$ cat src/rtl/wb_burst_pkg.sv
`default_nettype none
// +-----------------------------------------------------------------------+
// | Module      : wb_burst_pkg                                            |
// | Description : Shared types and Wishbone cycle-type constants for the  |
// |               burst master and its helpers.                           |
// | Revision    : 1.0 - initial release                                   |
// +-----------------------------------------------------------------------+
package wb_burst_pkg;

  // Burst master control states.
  typedef enum logic [1:0] {
    IDLE     = 2'd0,
    WR_BURST = 2'd1,
    RD_BURST = 2'd2
  } state_e;

  // Wishbone registered-feedback cycle type identifiers.
  localparam logic [2:0] CTI_CLASSIC = 3'b000;
  localparam logic [2:0] CTI_INCR    = 3'b010;
  localparam logic [2:0] CTI_EOB     = 3'b111;

endpackage
`default_nettype wire

$ cat src/rtl/wb_burst_master_if.sv
`default_nettype none
// +-----------------------------------------------------------------------+
// | Module      : wb_burst_master_if                                      |
// | Description : Command, write-data, read-data, Wishbone and status     |
// |               signals of the burst master. "master" is the view of    |
// |               the burst master itself, "slave" the view of the user / |
// |               bus model on the other side.                            |
// | Revision    : 1.0 - initial release                                   |
// +-----------------------------------------------------------------------+
interface wb_burst_master_if #(
  parameter int AW = 32,
  parameter int DW = 32
);
  // Command channel
  logic            cmd_valid;
  logic            cmd_ready;
  logic            cmd_we;
  logic [AW-1:0]   cmd_addr;
  logic [3:0]      cmd_len;
  // Write-data channel
  logic            wdata_valid;
  logic            wdata_ready;
  logic [DW-1:0]   wdata;
  // Read-data channel (no backpressure)
  logic            rdata_valid;
  logic [DW-1:0]   rdata;
  logic            rdata_last;
  // Wishbone master side
  logic            wb_cyc_o;
  logic            wb_stb_o;
  logic            wb_we_o;
  logic [AW-1:0]   wb_addr_o;
  logic [DW-1:0]   wb_dat_o;
  logic [DW/8-1:0] wb_sel_o;
  logic [2:0]      wb_cti_o;
  logic            wb_ack_i;
  logic [DW-1:0]   wb_dat_i;
  // Status
  logic            busy;
  logic            err_o;

  modport master (
    input  cmd_valid, cmd_we, cmd_addr, cmd_len,
    output cmd_ready,
    input  wdata_valid, wdata,
    output wdata_ready,
    output rdata_valid, rdata, rdata_last,
    output wb_cyc_o, wb_stb_o, wb_we_o, wb_addr_o, wb_dat_o, wb_sel_o, wb_cti_o,
    input  wb_ack_i, wb_dat_i,
    output busy, err_o
  );

  modport slave (
    output cmd_valid, cmd_we, cmd_addr, cmd_len,
    input  cmd_ready,
    output wdata_valid, wdata,
    input  wdata_ready,
    input  rdata_valid, rdata, rdata_last,
    input  wb_cyc_o, wb_stb_o, wb_we_o, wb_addr_o, wb_dat_o, wb_sel_o, wb_cti_o,
    output wb_ack_i, wb_dat_i,
    input  busy, err_o
  );

endinterface
`default_nettype wire

$ cat src/rtl/wb_ack_watchdog.sv
`default_nettype none
// +-----------------------------------------------------------------------+
// | Module      : wb_ack_watchdog                                         |
// | Description : Counts cycles in which a strobe is outstanding without  |
// |               an ack; flags expiry on the TIMEOUT-th such cycle so    |
// |               the master can abort on the following edge.             |
// | Revision    : 1.0 - initial release                                   |
// +-----------------------------------------------------------------------+
module wb_ack_watchdog #(
  parameter int TIMEOUT = 255
) (
  input  wire logic clk_i,
  input  wire logic rst_i,
  input  wire logic enable_i,   // strobe outstanding this cycle
  input  wire logic clear_i,    // ack seen or no cycle in progress
  output logic      expired_o
);

  localparam int CW = (TIMEOUT > 1) ? $clog2(TIMEOUT) : 1;

  logic [CW-1:0] cnt_q, cnt_d;

  // Expiry fires on the cycle that would be the TIMEOUT-th unacked strobe.
  always_comb begin
    expired_o = enable_i && !clear_i && (cnt_q == CW'(TIMEOUT - 1));
    cnt_d     = cnt_q;
    if (clear_i || expired_o) begin
      cnt_d = '0;
    end else if (enable_i) begin
      cnt_d = cnt_q + CW'(1);
    end
  end

  // Wait-cycle counter register.
  always_ff @(posedge clk_i or posedge rst_i) begin
    if (rst_i) begin
      cnt_q <= '0;
    end else begin
      cnt_q <= cnt_d;
    end
  end

endmodule
`default_nettype wire

$ cat src/rtl/wb_burst_master.sv
`default_nettype none
// +-----------------------------------------------------------------------+
// | Module      : wb_burst_master                                         |
// | Description : Wishbone incrementing-burst master. Accepts a command   |
// |               (addr, len = beats-1, we), then streams up to 16 beats  |
// |               with CTI signalling. Write data passes through a        |
// |               one-entry holding register; read data is registered.    |
// |               Define WB_BURST_MASTER_TIMEOUT_EN to include the ack    |
// |               watchdog (abort + err_o pulse after TIMEOUT unacked     |
// |               strobe cycles).                                         |
// | Revision    : 1.0 - initial release                                   |
// +-----------------------------------------------------------------------+
module wb_burst_master #(
  parameter int AW      = 32,
  parameter int DW      = 32,
  parameter int TIMEOUT = 255
) (
  input  wire logic         wb_clk_i,
  input  wire logic         wb_rst_i,
  wb_burst_master_if.master bus
);

  import wb_burst_pkg::*;

  localparam int            BW        = DW / 8;
  localparam logic [AW-1:0] ADDR_STEP = AW'(BW);

  state_e        state_q, state_d;
  logic [AW-1:0] addr_q, addr_d;
  logic [3:0]    len_q, len_d;
  logic          we_q, we_d;
  logic [3:0]    beat_q, beat_d;        // beats acknowledged so far
  logic [4:0]    load_q, load_d;        // write beats loaded into the holding register
  logic          hold_v_q, hold_v_d;
  logic [DW-1:0] hold_q, hold_d;
  logic [DW-1:0] rdata_q, rdata_d;
  logic          rvalid_q, rvalid_d;
  logic          rlast_q, rlast_d;
  logic          err_q, err_d;
  logic          ready_en_q;            // holds cmd_ready low until the first edge after reset

  logic w_cyc, w_stb, w_ack, w_last_beat, w_final;
  logic w_wr_more, w_wready, w_wload, w_cmd_ready, w_expired;

  assign w_cyc       = (state_q != IDLE);
  assign w_stb       = (state_q == RD_BURST) || ((state_q == WR_BURST) && hold_v_q);
  assign w_ack       = bus.wb_ack_i && w_stb;         // acks without a strobe are ignored
  assign w_last_beat = (beat_q == len_q);
  assign w_final     = w_ack && w_last_beat;
  assign w_wr_more   = (load_q <= {1'b0, len_q});
  assign w_wready    = (state_q == WR_BURST) && (!hold_v_q || bus.wb_ack_i) && w_wr_more;
  assign w_wload     = w_wready && bus.wdata_valid;
  assign w_cmd_ready = (state_q == IDLE) && ready_en_q;

`ifdef WB_BURST_MASTER_TIMEOUT_EN
  wb_ack_watchdog #(
    .TIMEOUT (TIMEOUT)
  ) u_watchdog (
    .clk_i     (wb_clk_i),
    .rst_i     (wb_rst_i),
    .enable_i  (w_stb),
    .clear_i   (w_ack || !w_cyc),
    .expired_o (w_expired)
  );
`else
  // No watchdog: a burst waits indefinitely for its acks.
  assign w_expired = 1'b0;
`endif

  // Output drive.
  assign bus.cmd_ready   = w_cmd_ready;
  assign bus.wdata_ready = w_wready;
  assign bus.rdata_valid = rvalid_q;
  assign bus.rdata       = rdata_q;
  assign bus.rdata_last  = rlast_q;
  assign bus.wb_cyc_o    = w_cyc;
  assign bus.wb_stb_o    = w_stb;
  assign bus.wb_we_o     = w_cyc && we_q;
  assign bus.wb_addr_o   = addr_q;
  assign bus.wb_dat_o    = hold_q;
  assign bus.wb_sel_o    = w_cyc ? {BW{1'b1}} : {BW{1'b0}};
  assign bus.wb_cti_o    = !w_cyc        ? CTI_CLASSIC :
                           (len_q == '0) ? CTI_CLASSIC :
                           w_last_beat   ? CTI_EOB     : CTI_INCR;
  assign bus.busy        = w_cyc;
  assign bus.err_o       = err_q;

  // Next-state and datapath update for the burst FSM.
  always_comb begin
    state_d  = state_q;
    addr_d   = addr_q;
    len_d    = len_q;
    we_d     = we_q;
    beat_d   = beat_q;
    load_d   = load_q;
    hold_v_d = hold_v_q;
    hold_d   = hold_q;
    rdata_d  = rdata_q;
    rvalid_d = 1'b0;
    rlast_d  = 1'b0;
    err_d    = w_expired;
    case (state_q)
      IDLE: begin
        beat_d   = '0;
        load_d   = '0;
        hold_v_d = 1'b0;
        if (bus.cmd_valid && w_cmd_ready) begin
          addr_d  = bus.cmd_addr;
          len_d   = bus.cmd_len;
          we_d    = bus.cmd_we;
          state_d = bus.cmd_we ? WR_BURST : RD_BURST;
        end
      end
      WR_BURST: begin
        if (w_ack) begin
          beat_d   = beat_q + 4'd1;
          addr_d   = addr_q + ADDR_STEP;
          hold_v_d = 1'b0;
        end
        if (w_wload) begin
          hold_v_d = 1'b1;
          hold_d   = bus.wdata;
          load_d   = load_q + 5'd1;
        end
        if (w_final || w_expired) begin
          hold_v_d = 1'b0;
          state_d  = IDLE;
        end
      end
      RD_BURST: begin
        if (w_ack) begin
          beat_d   = beat_q + 4'd1;
          addr_d   = addr_q + ADDR_STEP;
          rdata_d  = bus.wb_dat_i;
          rvalid_d = 1'b1;
          rlast_d  = w_last_beat;
        end
        if (w_final || w_expired) begin
          state_d = IDLE;
        end
      end
      default: state_d = IDLE;
    endcase
  end

  // State and datapath registers; reset abandons any burst in flight.
  always_ff @(posedge wb_clk_i or posedge wb_rst_i) begin
    if (wb_rst_i) begin
      state_q    <= IDLE;
      addr_q     <= '0;
      len_q      <= '0;
      we_q       <= 1'b0;
      beat_q     <= '0;
      load_q     <= '0;
      hold_v_q   <= 1'b0;
      hold_q     <= '0;
      rdata_q    <= '0;
      rvalid_q   <= 1'b0;
      rlast_q    <= 1'b0;
      err_q      <= 1'b0;
      ready_en_q <= 1'b0;
    end else begin
      state_q    <= state_d;
      addr_q     <= addr_d;
      len_q      <= len_d;
      we_q       <= we_d;
      beat_q     <= beat_d;
      load_q     <= load_d;
      hold_v_q   <= hold_v_d;
      hold_q     <= hold_d;
      rdata_q    <= rdata_d;
      rvalid_q   <= rvalid_d;
      rlast_q    <= rlast_d;
      err_q      <= err_d;
      ready_en_q <= 1'b1;
    end
  end

endmodule
`default_nettype wire

$ cat src/flat_wrapper.sv
// flat-port wrapper written by rule: the top's interface ports become plain ports
module wb_burst_master_flat import wb_burst_pkg::*;
#(
  parameter int AW      = 32,
  parameter int DW      = 32,
  parameter int TIMEOUT = 255
)
  (wb_clk_i, wb_rst_i, bus_cmd_valid, bus_cmd_we, bus_cmd_addr, bus_cmd_len, bus_cmd_ready, bus_wdata_valid, bus_wdata, bus_wdata_ready, bus_rdata_valid, bus_rdata, bus_rdata_last, bus_wb_cyc_o, bus_wb_stb_o, bus_wb_we_o, bus_wb_addr_o, bus_wb_dat_o, bus_wb_sel_o, bus_wb_cti_o, bus_wb_ack_i, bus_wb_dat_i, bus_busy, bus_err_o);
  wb_burst_master_if #(.AW(AW), .DW(DW)) bus_i ();
  input  wire logic wb_clk_i;
  input  wire logic wb_rst_i;
  input wire logic [$bits(bus_i.cmd_valid)-1:0] bus_cmd_valid;
  input wire logic [$bits(bus_i.cmd_we)-1:0] bus_cmd_we;
  input wire logic [$bits(bus_i.cmd_addr)-1:0] bus_cmd_addr;
  input wire logic [$bits(bus_i.cmd_len)-1:0] bus_cmd_len;
  output wire logic [$bits(bus_i.cmd_ready)-1:0] bus_cmd_ready;
  input wire logic [$bits(bus_i.wdata_valid)-1:0] bus_wdata_valid;
  input wire logic [$bits(bus_i.wdata)-1:0] bus_wdata;
  output wire logic [$bits(bus_i.wdata_ready)-1:0] bus_wdata_ready;
  output wire logic [$bits(bus_i.rdata_valid)-1:0] bus_rdata_valid;
  output wire logic [$bits(bus_i.rdata)-1:0] bus_rdata;
  output wire logic [$bits(bus_i.rdata_last)-1:0] bus_rdata_last;
  output wire logic [$bits(bus_i.wb_cyc_o)-1:0] bus_wb_cyc_o;
  output wire logic [$bits(bus_i.wb_stb_o)-1:0] bus_wb_stb_o;
  output wire logic [$bits(bus_i.wb_we_o)-1:0] bus_wb_we_o;
  output wire logic [$bits(bus_i.wb_addr_o)-1:0] bus_wb_addr_o;
  output wire logic [$bits(bus_i.wb_dat_o)-1:0] bus_wb_dat_o;
  output wire logic [$bits(bus_i.wb_sel_o)-1:0] bus_wb_sel_o;
  output wire logic [$bits(bus_i.wb_cti_o)-1:0] bus_wb_cti_o;
  input wire logic [$bits(bus_i.wb_ack_i)-1:0] bus_wb_ack_i;
  input wire logic [$bits(bus_i.wb_dat_i)-1:0] bus_wb_dat_i;
  output wire logic [$bits(bus_i.busy)-1:0] bus_busy;
  output wire logic [$bits(bus_i.err_o)-1:0] bus_err_o;
  assign bus_i.cmd_valid = bus_cmd_valid;
  assign bus_i.cmd_we = bus_cmd_we;
  assign bus_i.cmd_addr = bus_cmd_addr;
  assign bus_i.cmd_len = bus_cmd_len;
  assign bus_cmd_ready = bus_i.cmd_ready;
  assign bus_i.wdata_valid = bus_wdata_valid;
  assign bus_i.wdata = bus_wdata;
  assign bus_wdata_ready = bus_i.wdata_ready;
  assign bus_rdata_valid = bus_i.rdata_valid;
  assign bus_rdata = bus_i.rdata;
  assign bus_rdata_last = bus_i.rdata_last;
  assign bus_wb_cyc_o = bus_i.wb_cyc_o;
  assign bus_wb_stb_o = bus_i.wb_stb_o;
  assign bus_wb_we_o = bus_i.wb_we_o;
  assign bus_wb_addr_o = bus_i.wb_addr_o;
  assign bus_wb_dat_o = bus_i.wb_dat_o;
  assign bus_wb_sel_o = bus_i.wb_sel_o;
  assign bus_wb_cti_o = bus_i.wb_cti_o;
  assign bus_i.wb_ack_i = bus_wb_ack_i;
  assign bus_i.wb_dat_i = bus_wb_dat_i;
  assign bus_busy = bus_i.busy;
  assign bus_err_o = bus_i.err_o;
  wb_burst_master #(.AW(AW), .DW(DW), .TIMEOUT(TIMEOUT)) u_core (.wb_clk_i(wb_clk_i), .wb_rst_i(wb_rst_i), .bus(bus_i));
endmodule
$ cat config.mk
export PLATFORM = ihp-sg13g2
export DESIGN_NAME = wb_burst_master_flat
export DESIGN_NICKNAME = d
export VERILOG_FILES = /design/src/rtl/wb_burst_pkg.sv /design/src/rtl/wb_burst_master_if.sv /design/src/rtl/wb_ack_watchdog.sv /design/src/rtl/wb_burst_master.sv /design/src/flat_wrapper.sv
export SDC_FILE = /design/constraint.sdc
export NUM_CORES = 1
export LEC_CHECK = 0
export ABC_AREA = 1
export BUFFER_PORTS_ARGS = -buffer_cell sg13g2_buf_2
export CORE_AREA = 25 25 222 225
export DETAILED_ROUTE_END_ITERATION = 12
export DIE_AREA = 0 0 247 250
export GPL_ROUTABILITY_DRIVEN = 0
export PLACE_DENSITY = 0.56
export SLEW_MARGIN = 25
export SYNTH_ARGS = -nofsm -noshare
export SYNTH_HDL_FRONTEND = slang
export SYNTH_SLANG_ARGS = --single-unit
$ cat constraint.sdc
create_clock -name wb_clk_i -period 3.42 [get_ports wb_clk_i]
set_clock_uncertainty 0.1 [all_clocks]
set_input_delay 0.684 -clock wb_clk_i [delete_from_list [all_inputs] [get_ports wb_clk_i]]
set_output_delay 0.684 -clock wb_clk_i [all_outputs]
set_load 0.02 [all_outputs]
==> results of run 1 <==
[layout make-up]
| class | count | share of cell area, % |
|---|---|---|
| clock buffer | 49 | 11.4 |
| clock inverter | 12 | 0.496 |
| inverter | 50 | 2.13 |
| multi-input combinational | 287 | 25.1 |
| sequential | 116 | 43.1 |
| tie | 2 | 0.110 |
| timing repair buffer | 266 | 17.7 |
[metal layers]
metal   global-route usage [%]  up-vias  wire length [um]
Metal1                       -     2319                 -
Metal2                    12.4     1992             12800
Metal3                    9.04       44             11700
Metal4                       0        0               243
Metal5                       0        -                 0
[logic make-up (layout without fill, tap and decap cells)]
| group | Yosys count | after routing | synth area share (%) |
|---|---|---|---|
| DFF | 116 | 116 | 59.6 |
| buffers and inverters | 79 | 377 | 5.65 |
| AOI/OAI and AO/OA | 100 | 100 | 10.3 |
| and+or+nand+nor | 107 | 107 | 9.63 |
| other | 2 | 2 | 0.152 |
| xor gates and xnor gates | 13 | 13 | 1.98 |
| muxes | 67 | 67 | 12.7 |
[power by group through the flow]
| stage | clock (uW) | sequential (uW) | combinational [uW] |
|---|---|---|---|
| after floorplan | 0 | 3240 | 876 |
| after global placement | 0 | 2950 | 1980 |
| after detailed placement | 0 | 2950 | 1970 |
| after CTS | 1970 | 2950 | 1980 |
| after global routing | 2050 | 3000 | 2130 |
| final | 1950 | 2940 | 1930 |
[worst max-delay path, cell delays in order (launching register included)]
cell and delay (ps):
dfrbpq_1 200, nand2_2 80, nor3_2 100, nand4_1 240, nor3_2 180, nand4_1 180
buf_2 130, nor3_2 110, nand4_1 260, nor3_2 190, nand3_1 240, nor3_2 180
nand3_1 260, nor3_2 200, nand2b_1 120, nand3_1 70, nand2b_1 50, nand2_1 40
[Yosys cell counts, types with 9 or more instances]
library cell	n
nand2_1	35
nand2b_1	9
nor2_1	26
o21ai_1	45
a21o_1	14
inv_1	47
nor3_1	9
buf_1	25
a21oi_1	30
dfrbpq_1	116
xnor2_1	9
a22oi_1	11
mux2_1	67
[placed cells by master, fill, tap and decap left out, types with 4 or more instances in the layout]
master	Yosys	layout
nor2_1	26	26
xnor2_1	9	9
nor3_1	9	9
o21ai_1	45	45
buf_16	0	16
and2_1	4	4
buf_8	2	33
a21o_1	14	14
dfrbpq_1	116	116
buf_2	0	218
nand3_1	8	8
a21oi_1	30	30
mux2_1	67	67
xor2_1	4	4
inv_1	47	59
nand2_1	35	35
a22oi_1	11	11
buf_1	25	48
nand2b_1	9	9
nor3_2	6	6
[metrics by stage]
stage / setup slack (ps) / total power (uW) / hold slack (ps) / utilization (%)
after floorplan: 439 / 4120 / 176 / -
after global placement: 456 / 4930 / 196 / 30.0
after detailed placement: 353 / 4920 / 197 / 30.0
after CTS: 358 / 6900 / 207 / 34.1
after global routing: 44.0 / 7180 / 220 / 34.1
final: 367 / 6820 / 202 / 34.1
[registers in the layout, indices dropped and copies added (netlist names)]
| register | cells |
|---|---|
| u_core.bus.rdata | 32 |
| u_core.bus.rdata_last | 1 |
| u_core.hold_v_q | 1 |
| u_core.we_q | 1 |
| u_core.bus.wb_dat_o | 32 |
| u_core.beat_q | 4 |
| u_core.ready_en_q | 1 |
| u_core.len_q | 4 |
| u_core.state_q | 2 |
| u_core.load_q | 5 |
| u_core.bus.rdata_valid | 1 |
| u_core.bus.wb_addr_o | 32 |
[timing repair]
item | in CTS | in global routing
hold endpoints to repair | 0 | 0
endpoints found under the setup margin | 0 | 2
setup buffers | 0 | 1
hold buffers | 0 | 0
[final timing paths]
kind	endpoint	slack [ps]	cells past startpoint
max in group asynchronous	u_core.bus.wb_dat_o[11]	1850	5
hold / removal	u_core.bus.wb_addr_o[24]	200	2
hold reg to reg	u_core.bus.wb_addr_o[24]	200	2
setup reg to reg	u_core.bus.wb_addr_o[30]	370	17
min in group asynchronous	u_core.bus.rdata[17]	600	2
setup / recovery	u_core.bus.wb_addr_o[30]	370	17
==> key figures, run 1 <==
Status
  • Status: finished, violations left
  • Failing checks: fanout limit

Pwr
  • Pint: 4920 uW
  • Psw: approximately 1900 uW
  • Leakage: 1.68 uW
  • VDD IR max: 0.00463 V
  • Switching Share: between 20% and 30%
  • Comb pwr share: 28.3%
  • PD cells: 518 nW/um^2
  • Clk pwr share: between 20% and 30%
  • Flop pwr share: roughly 43%

STA
  • Tightest Pin Transition: ~440 ps
  • Unrepaired setup endpoints after global routing: no
  • Final setup TNS: 0 ps
  • Min cycle time layout: 3050 ps
  • Achievable frequency: 0.328 GHz
  • Pins over their fanout limit: 1
  • Rel. slew slack: between 80% and 90%
  • Crit share post-route: 89.3%
  • Final hold vios: 0
  • Final setup violating endpoints: 0
  • Fin. max-slew vios: 0

Route
  • Drt initial violations: 134
  • Routed vias: approximately 4,400
  • Post-DRT Antenna Nets: 0
  • Drt pass-1 iters: 4
  • Post-detailed-route via-to-cell ratio: 5.57
  • Remaining DRCs: 0
  • Detailed Route WL: 24,800 um
  • Routed len/inst: around 32 um

Clock network
  • Skew-Pair Late Insertion Delay: 360 ps
  • Num CTS Buffers: 49
  • Clock sink count: 116
  • Clock transition at path regs: 20 ps
  • CTS tree: built
  • Post-CTS resize count: 0
  • CTS H-Tree Depth: 5
  • Longest Clk Path Bufs: 3
  • Root Buffer: buf_8

Finish
  • Finished Cell Area: approximately 13,000 sq um
  • Nets: a little under 900
  • P&R area growth vs syn: 38.1%
  • Final Non-Filler Cells: between 700 and 800
  • Area of the multi-input gates: 3300 sq um
  • ANT cells: 0
  • Reg area: 5680 sq um
  • Share of cells above drive strength 1: 35.5%
  • Fill count: 2,497

Global routing
  • Vias in the first global route: 4,843
  • Largest net degree at the start of global routing: 17
  • Number of antenna violations at the first check in global routing: 0
  • Remaining Overflow, GRT: 0
  • Gr usage total: about 5.3%
  • First-pass GRT wire length: 36,100 um

Synthesis
  • Distinct cells, synth: 28
  • Mapped Area: 9540 sq um
  • Synth top area share: 59.6%
  • Ys flop type: dfrbpq_1
  • Seq/Total Area, Yosys: 59.6%
  • Syn Area/Cell: 19.7 sq um
  • Synthesized netlist cell count: about 480
  • Yosys reg bits: 116
  • Main area contributors after synthesis: dfrbpq_1, mux2_1, o21ai_1, a21oi_1, inv_1
  • YS warnings: 1
  • Post-synth net total: 590
  • Synth area leader: dfrbpq_1

Die
  • Top Ports: about 220
  • Row Count: 52
  • N_taps: 0
  • Die W: 247 um
  • Die height: roughly 250 um
  • Core area: 38,600 sq um
  • Initial Utilization: about a quarter
  • Die area: 61,800 sq um

Worst setup path
  • CP Class: reg2reg
  • Critical R2R Launch: u_core.bus.wb_addr_o[3]
  • CP Capture Type: register
  • Worst EP required: ~3600 ps
  • Crit. Startpoint: u_core.bus.wb_addr_o[3]
  • Startpoint types: register
  • Max FO, Critical Path: 5
  • CP arrival: ~3200 ps

Hold path
  • Path type of the worst min-delay path: reg2reg
  • Hold path startpoint: u_core.bus.wb_addr_o[24]

Place
  • Area after DPL: 11,600 sq um
  • I/O Buffers: 216
  • Placed Instances: 720
  • Detailed Place HPWL: 20,000 um

Job
  • Max Cap Viol: 0
(Power assumes the default switching activity.)
==> run 2: changes to the inputs <==
--- a/config.mk
+++ b/config.mk
@@ -7,12 +7,13 @@
 export LEC_CHECK = 0
 export ABC_AREA = 1
 export BUFFER_PORTS_ARGS = -buffer_cell sg13g2_buf_2
-export CORE_AREA = 25 25 222 225
+export CORE_AREA = 25 25 221 224
 export DETAILED_ROUTE_END_ITERATION = 12
-export DIE_AREA = 0 0 247 250
+export DIE_AREA = 0 0 246 249
 export GPL_ROUTABILITY_DRIVEN = 0
-export PLACE_DENSITY = 0.56
+export PLACE_DENSITY = 0.57
 export SLEW_MARGIN = 25
 export SYNTH_ARGS = -nofsm -noshare
 export SYNTH_HDL_FRONTEND = slang
+export SYNTH_HIERARCHICAL = 1
 export SYNTH_SLANG_ARGS = --single-unit
==> run 2 against run 1 <==
  * The flow still finishes with violations (fanout limit)
  * Global-route usage rose by 0.25 points
  * Count of clock-buffer cells in the layout did not move
  * Critical path depth rose by 1
  * Via count rose by 0.73%
  * Utilization rose by 0.14 points
  * Combinational power fell by 93%
  * Worst setup slack improved by 29 ps
  * First-iteration DRC count rose by 13%
  * Critical endpoint is now u_core/bus.wb_addr_o[31]
==> key figures, run 2 <==
Status
  • Status: finished, violations left
  • Failing checks: fanout limit

STA
  • Unrepaired setup endpoints after global routing: no
  • Achievable frequency: 0.331 GHz
  • Fin. max-slew vios: 0
  • Final setup violating endpoints: 0
  • Crit share post-route: 88.4%
  • Setup ws final: 396 ps
  • Final hold vios: 0
  • Rel. slew slack: between 80% and 90%
  • Tightest Pin Transition: 413 ps
  • Min cycle time layout: between 3000 and 4000 ps
  • Pins over their fanout limit: 1
  • Final setup TNS: 0 ps

Die
  • N_taps: 0
  • Top Ports: 218
  • Die area: 61,300 sq um
  • Die W: 246 um
  • Row Count: 52
  • Core area: ~38,000 sq um
  • Die height: 249 um
  • Initial Utilization: 24.7%

Clock network
  • Num CTS Buffers: 49
  • Skew-Pair Late Insertion Delay: 370 ps
  • Clock sink count: 116
  • CTS tree: built
  • Root Buffer: buf_8
  • Longest Clk Path Bufs: 3
  • Post-CTS resize count: 0
  • Clock transition at path regs: 20 ps
  • CTS H-Tree Depth: 5

Worst setup path
  • Worst EP required: 3580 ps
  • Crit path largest cell delay: roughly 280 ps
  • Max FO, Critical Path: 5
  • CP Class: reg2reg
  • CP Capture Type: register
  • Critical path cell sequence: nand2_2 -> nor3_2 -> nand4_1 -> nor3_2 -> nand4_1 -> buf_4 -> nor3_2 -> nand4_1 -> nor3_2 -> nand4_1 -> nor3_2 -> nand3_1 -> nor3_2 -> nand2_1 -> nand2_1 -> nand3_1 -> nand2_1 -> nand2_2
  • Crit-path most repeated cell: nor3_2
  • Flop2flop setup slack: roughly 400 ps
  • Startpoint types: register
  • Slowest CP cell: nand4_1
  • CP arrival: 3180 ps

Route
  • Drt initial violations: 152
  • Remaining DRCs: 0
  • Detailed Route WL: between 20,000 and 30,000 um
  • Routed len/inst: 32.9 um
  • Routed vias: 4,387
  • DR WL Metal3: 12,400 um
  • Drt pass-1 iters: 4
  • WL Metal2: 13,000 um
  • Post-DRT Antenna Nets: 0
  • Post-detailed-route via-to-cell ratio: 5.62
  • WL Metal4: 332 um

Synthesis
  • Post-synth net total: 586
  • YS warnings: 4
  • Synth top area share: 59.9%
  • Synthesized netlist cell count: 480
  • Syn Area/Cell: 19.8 sq um
  • Ys flop type: dfrbpq_1
  • Yosys reg bits: 116
  • Mapped Area: 9480 sq um
  • Synth cell count leaders: dfrbpq_1, mux2_1, inv_1, o21ai_1, a21oi_1
  • Seq/Total Area, Yosys: between 50% and 60%
  • Distinct cells, synth: 27
  • Count leader, synth: dfrbpq_1
  • Synth area leader: dfrbpq_1
  • Main area contributors after synthesis: dfrbpq_1, mux2_1, o21ai_1, a21oi_1, inv_1

Finish
  • Share of cells above drive strength 1: 35.2%
  • P&R area growth vs syn: 38.8%
  • ANT cells: 0
  • Commonest non-fill, non-tap cells in the layout: buf_2, dfrbpq_1, mux2_1, inv_1, buf_1
  • Nets: 877
  • Commonest non-fill, non-tap cell in the layout: buf_2
  • Fin util: 34.3%

Global routing
  • Remaining Overflow, GRT: 0
  • Largest net degree at the start of global routing: 17
  • Gr usage total: 5.54%
  • Vias in the first global route: 4,818
  • First-pass GRT wire length: 37,400 um
  • Number of antenna violations at the first check in global routing: 0

Hold path
  • Path type of the worst min-delay path: reg2reg

Place
  • Pre-CTS setup slack: 264 ps
  • I/O Buffers: between 200 and 250
  • Detailed Place HPWL: ~21,000 um

Pwr
  • PD cells: about 300 nW/um^2
  • Leakage: between 1.5 and 2 uW
  • VDD IR max: 0.00667 V

Job
  • Max Cap Viol: 0
-- run 2: final timing paths --
kind | from | end | cells past startpoint
setup / recovery | u_core/bus.wb_addr_o[2] | u_core/bus.wb_addr_o[31] | 18
hold / removal | u_core/beat_q[3] | u_core/beat_q[3] | 1
setup reg to reg | u_core/bus.wb_addr_o[2] | u_core/bus.wb_addr_o[31] | 18
hold reg to reg | u_core/beat_q[3] | u_core/beat_q[3] | 1
max in group asynchronous | wb_rst_i | u_core/bus.wb_addr_o[5] | 5
min in group asynchronous | wb_rst_i | u_core/bus.wb_addr_o[9] | 2
-- run 2: power breakdown --
group | switching [uW] | total (uW) | internal (uW)
Sequential | 14.1 | 1860 | 1840
Clock | 548 | 1940 | 1390
Combinational | 72.8 | 139 | 66.4
Total | 635 | 3940 | 3310
-- run 2: timing repair --
item	in CTS	in global routing
hold endpoints to repair	0	0
setup buffers	0	2
endpoints found under the setup margin	0	2
hold buffers	0	0
-- run 2: kinds of logic after synthesis --
kind of cell,share of synthesized area (%)
AO/OA/AOI/OAI,10.7
XOR/XNOR,1.84
buffers and inverters,5.32
flip-flops,59.9
multiplexers,12.8
other,0.153
AND/OR/NAND/NOR,9.24
-- run 2: worst max-delay path, delay by kind of cell, from the launching register on --
family	cells	cell delay, ps
AND/OR/NAND/NOR	17	2480
flip-flops	1	200
buffers and inverters	1	120
-- run 2: layout make-up --
type	count	area (sq um)
fill	2468	25200
sequential	116	5680
multi-input combinational	285	3280
timing repair buffer	269	2350
clock buffer	49	1500
inverter	48	263
clock inverter	12	65.3
tie	2	14.5
-- run 2: routing by layer --
layer   share of wire (%)  global-route usage [%]
Metal2                 50                    12.6
Metal3                 48                    9.78
Metal4                1.3                       0
Metal5                  0                       0
-- run 2: metrics by stage --
step | power [uW] | area (sq um) | cells | hold WS, ps
2_1_floorplan | 1930 | 9480 | 480 | 175
4_1_cts | 3970 | 13100 | 779 | 205
5_1_grt | 4060 | 13200 | 781 | 225
3_3_place_gp | 2010 | 11600 | 718 | 194
6_report | 3940 | 13200 | 781 | 199
3_5_place_dp | 2010 | 11600 | 718 | 198
==> run 3: changes to the inputs <==
--- a/config.mk
+++ b/config.mk
@@ -8,6 +8,7 @@
 export ABC_AREA = 1
 export BUFFER_PORTS_ARGS = -buffer_cell sg13g2_buf_2
 export CORE_AREA = 25 25 221 224
+export CTS_BUF_LIST = sg13g2_buf_16
 export DETAILED_ROUTE_END_ITERATION = 12
 export DIE_AREA = 0 0 246 249
 export GPL_ROUTABILITY_DRIVEN = 0
==> run 3 against run 2 <==
  * The run still ends with fanout limit unresolved
  * Clock power grew 42%
  * Fmax down 0.15%
  * Cell count did not move
  * Cell area is 5.5% higher
  * Die area is the same
  * Wire length increased by 0.73%
  * Hold slack got worse by 2.8 ps
  * Sequential share of layout area decreased by 2.2 points
  * Sequential power about the same
  * Global-route usage barely moved
  * Critical path type unchanged
  * Critical endpoint unchanged
==> key figures, run 3 (synthesis results as in run 2) <==
Pwr
  • Total power: 4750 uW
  • PD cells: 342 nW/um^2
  • Leakage: 1.65 uW
  • VDD IR max: approximately 0.0044 V

STA
  • Crit share post-route: ~90%
  • Final setup TNS: 0 ps
  • Final setup violating endpoints: 0
  • Unrepaired setup endpoints after global routing: no
  • Min cycle time layout: approximately 3000 ps
  • Achievable frequency: 0.330 GHz
  • Pins over their fanout limit: 1
  • Tightest Pin Transition: 437 ps
  • Fin. max-slew vios: 0
  • Final hold vios: 0
  • Rel. slew slack: between 80 and 90%

Worst setup path
  • Worst EP required: 3500 ps
  • Max FO, Critical Path: 5
  • Critical path cell sequence: nand2_2 -> nor3_2 -> nand4_1 -> nor3_2 -> nand4_1 -> buf_4 -> nor3_2 -> nand4_1 -> nor3_2 -> nand4_1 -> nor3_2 -> nand3_1 -> nor3_2 -> nand2_1 -> nand2_1 -> nand3_1 -> nand2_1 -> nand2_2
  • Slowest CP cell: nand4_1
  • Crit path largest cell delay: 280 ps
  • CP Capture Type: register
  • CP Class: reg2reg
  • Flop2flop setup slack: 390 ps
  • Startpoint types: register
  • CP arrival: slightly above 3000 ps
  • Crit-path most repeated cell: nor3_2

Job
  • Max Cap Viol: 0

Clock network
  • CTS H-Tree Depth: 5
  • Post-CTS setup buffers: 0
  • Root Buffer: buf_16
  • Longest Clk Path Bufs: 3
  • Num CTS Buffers: 49
  • Post-CTS resize count: 0
  • Clock sink count: 116
  • Clock transition at path regs: 20 ps
  • Number of hold buffers added after CTS: 0
  • CTS tree: built
  • Skew-Pair Late Insertion Delay: 290 ps

Route
  • Post-detailed-route via-to-cell ratio: 5.66
  • WL Metal2: around 13,000 um
  • Routed vias: 4,423
  • Detailed Route WL: 25,900 um
  • DR WL Metal3: 12,500 um
  • Routed len/inst: roughly 33 um
  • Drt pass-1 iters: 4
  • WL Metal4: 306 um
  • Remaining DRCs: 0
  • Drt initial violations: 155
  • Post-DRT Antenna Nets: 0

Global routing
  • Gr usage total: 5.57%
  • Vias in the first global route: 4,821
  • Number of antenna violations at the first check in global routing: 0
  • First-pass GRT wire length: 37,600 um
  • Remaining Overflow, GRT: 0
  • Largest net degree at the start of global routing: 17

Die
  • Row Count: 52
  • Core area: ~38,000 sq um
  • Die area: 61,300 sq um
  • Die W: 246 um
  • Initial Utilization: 24.7%
  • Top Ports: 218
  • N_taps: 0
  • Die height: 249 um

Status
  • Failing checks: fanout limit
  • Status: finished, violations left

Place
  • I/O Buffers: 216
  • Detailed Place HPWL: 20,600 um

Finish
  • Commonest non-fill, non-tap cell in the layout: buf_2
  • Reg area: 5680 sq um
  • ANT cells: 0
  • Share of cells above drive strength 1: approximately a third
  • Fill count: approximately 2,400
  • Area of the multi-input gates: around 3300 sq um
  • P&R area growth vs syn: 46.4%
  • Commonest non-fill, non-tap cells in the layout: buf_2, dfrbpq_1, mux2_1, inv_1, buf_1
  • Nets: approximately 900

Hold path
  • Path type of the worst min-delay path: reg2reg
run 3: cell count changes in the layout (fill, tap and decap cells not counted):
| cell | before | now |
|---|---|---|
| buf_16 | 16 | 49 |
| buf_8 | 33 | 0 |
run 3: final cells by class:
type                       count  area share, %
multi-input combinational    285           23.6
timing repair buffer         269           16.9
inverter                      48           1.90
sequential                   116           40.9
tie                            2          0.105
clock buffer                  49           16.0
clock inverter                12          0.471
run 3: worst max-delay path: cells and delay by family (launching register included):
| family | cells | cell delay [ps] |
|---|---|---|
| flops | 1 | 200 |
| buf+inv | 1 | 110 |
| simple gates | 17 | 2490 |
run 3: per-stage QoR:
| step | cell area (sq um) | hold slack, ps | setup slack [ps] | std cells | utilization [%] |
|---|---|---|---|---|---|
| 2_1_floorplan | 9480 | 175 | 439 | 480 | - |
| 3_3_place_gp | 11600 | 194 | 425 | 718 | 30.1 |
| 3_5_place_dp | 11600 | 198 | 264 | 718 | 30.1 |
| 4_1_cts | 13900 | 204 | 271 | 779 | 36.1 |
| 5_1_grt | 13900 | 224 | 104 | 781 | 36.2 |
| 6_report | 13900 | 197 | 391 | 781 | 36.2 |
run 3: routing by layer:
| metal | GRT usage [%] | vias up | part of all wire [%] |
|---|---|---|---|
| Metal1 | - | 2309 | - |
| Metal2 | 12.8 | 2062 | 51 |
| Metal3 | 9.78 | 50 | 48 |
| Metal4 | 0 | 2 | 1.2 |
| Metal5 | 0 | - | 0.069 |
run 3: final timing paths:
kind / start / endpoint / cells past startpoint
setup reg to reg: u_core/bus.wb_addr_o[2] / u_core/bus.wb_addr_o[31] / 18
hold reg to reg: u_core/beat_q[3] / u_core/beat_q[3] / 1
min in group asynchronous: wb_rst_i / u_core/bus.wb_addr_o[9] / 2
setup / recovery: u_core/bus.wb_addr_o[2] / u_core/bus.wb_addr_o[31] / 18
hold / removal: u_core/beat_q[3] / u_core/beat_q[3] / 1
max in group asynchronous: wb_rst_i / u_core/bus.wb_addr_o[5] / 5
run 3: report_power, final:
group	switching (uW)	internal, uW	total, uW
Clock	668	2080	2750
Sequential	14.1	1850	1860
Combinational	73.4	66.5	140
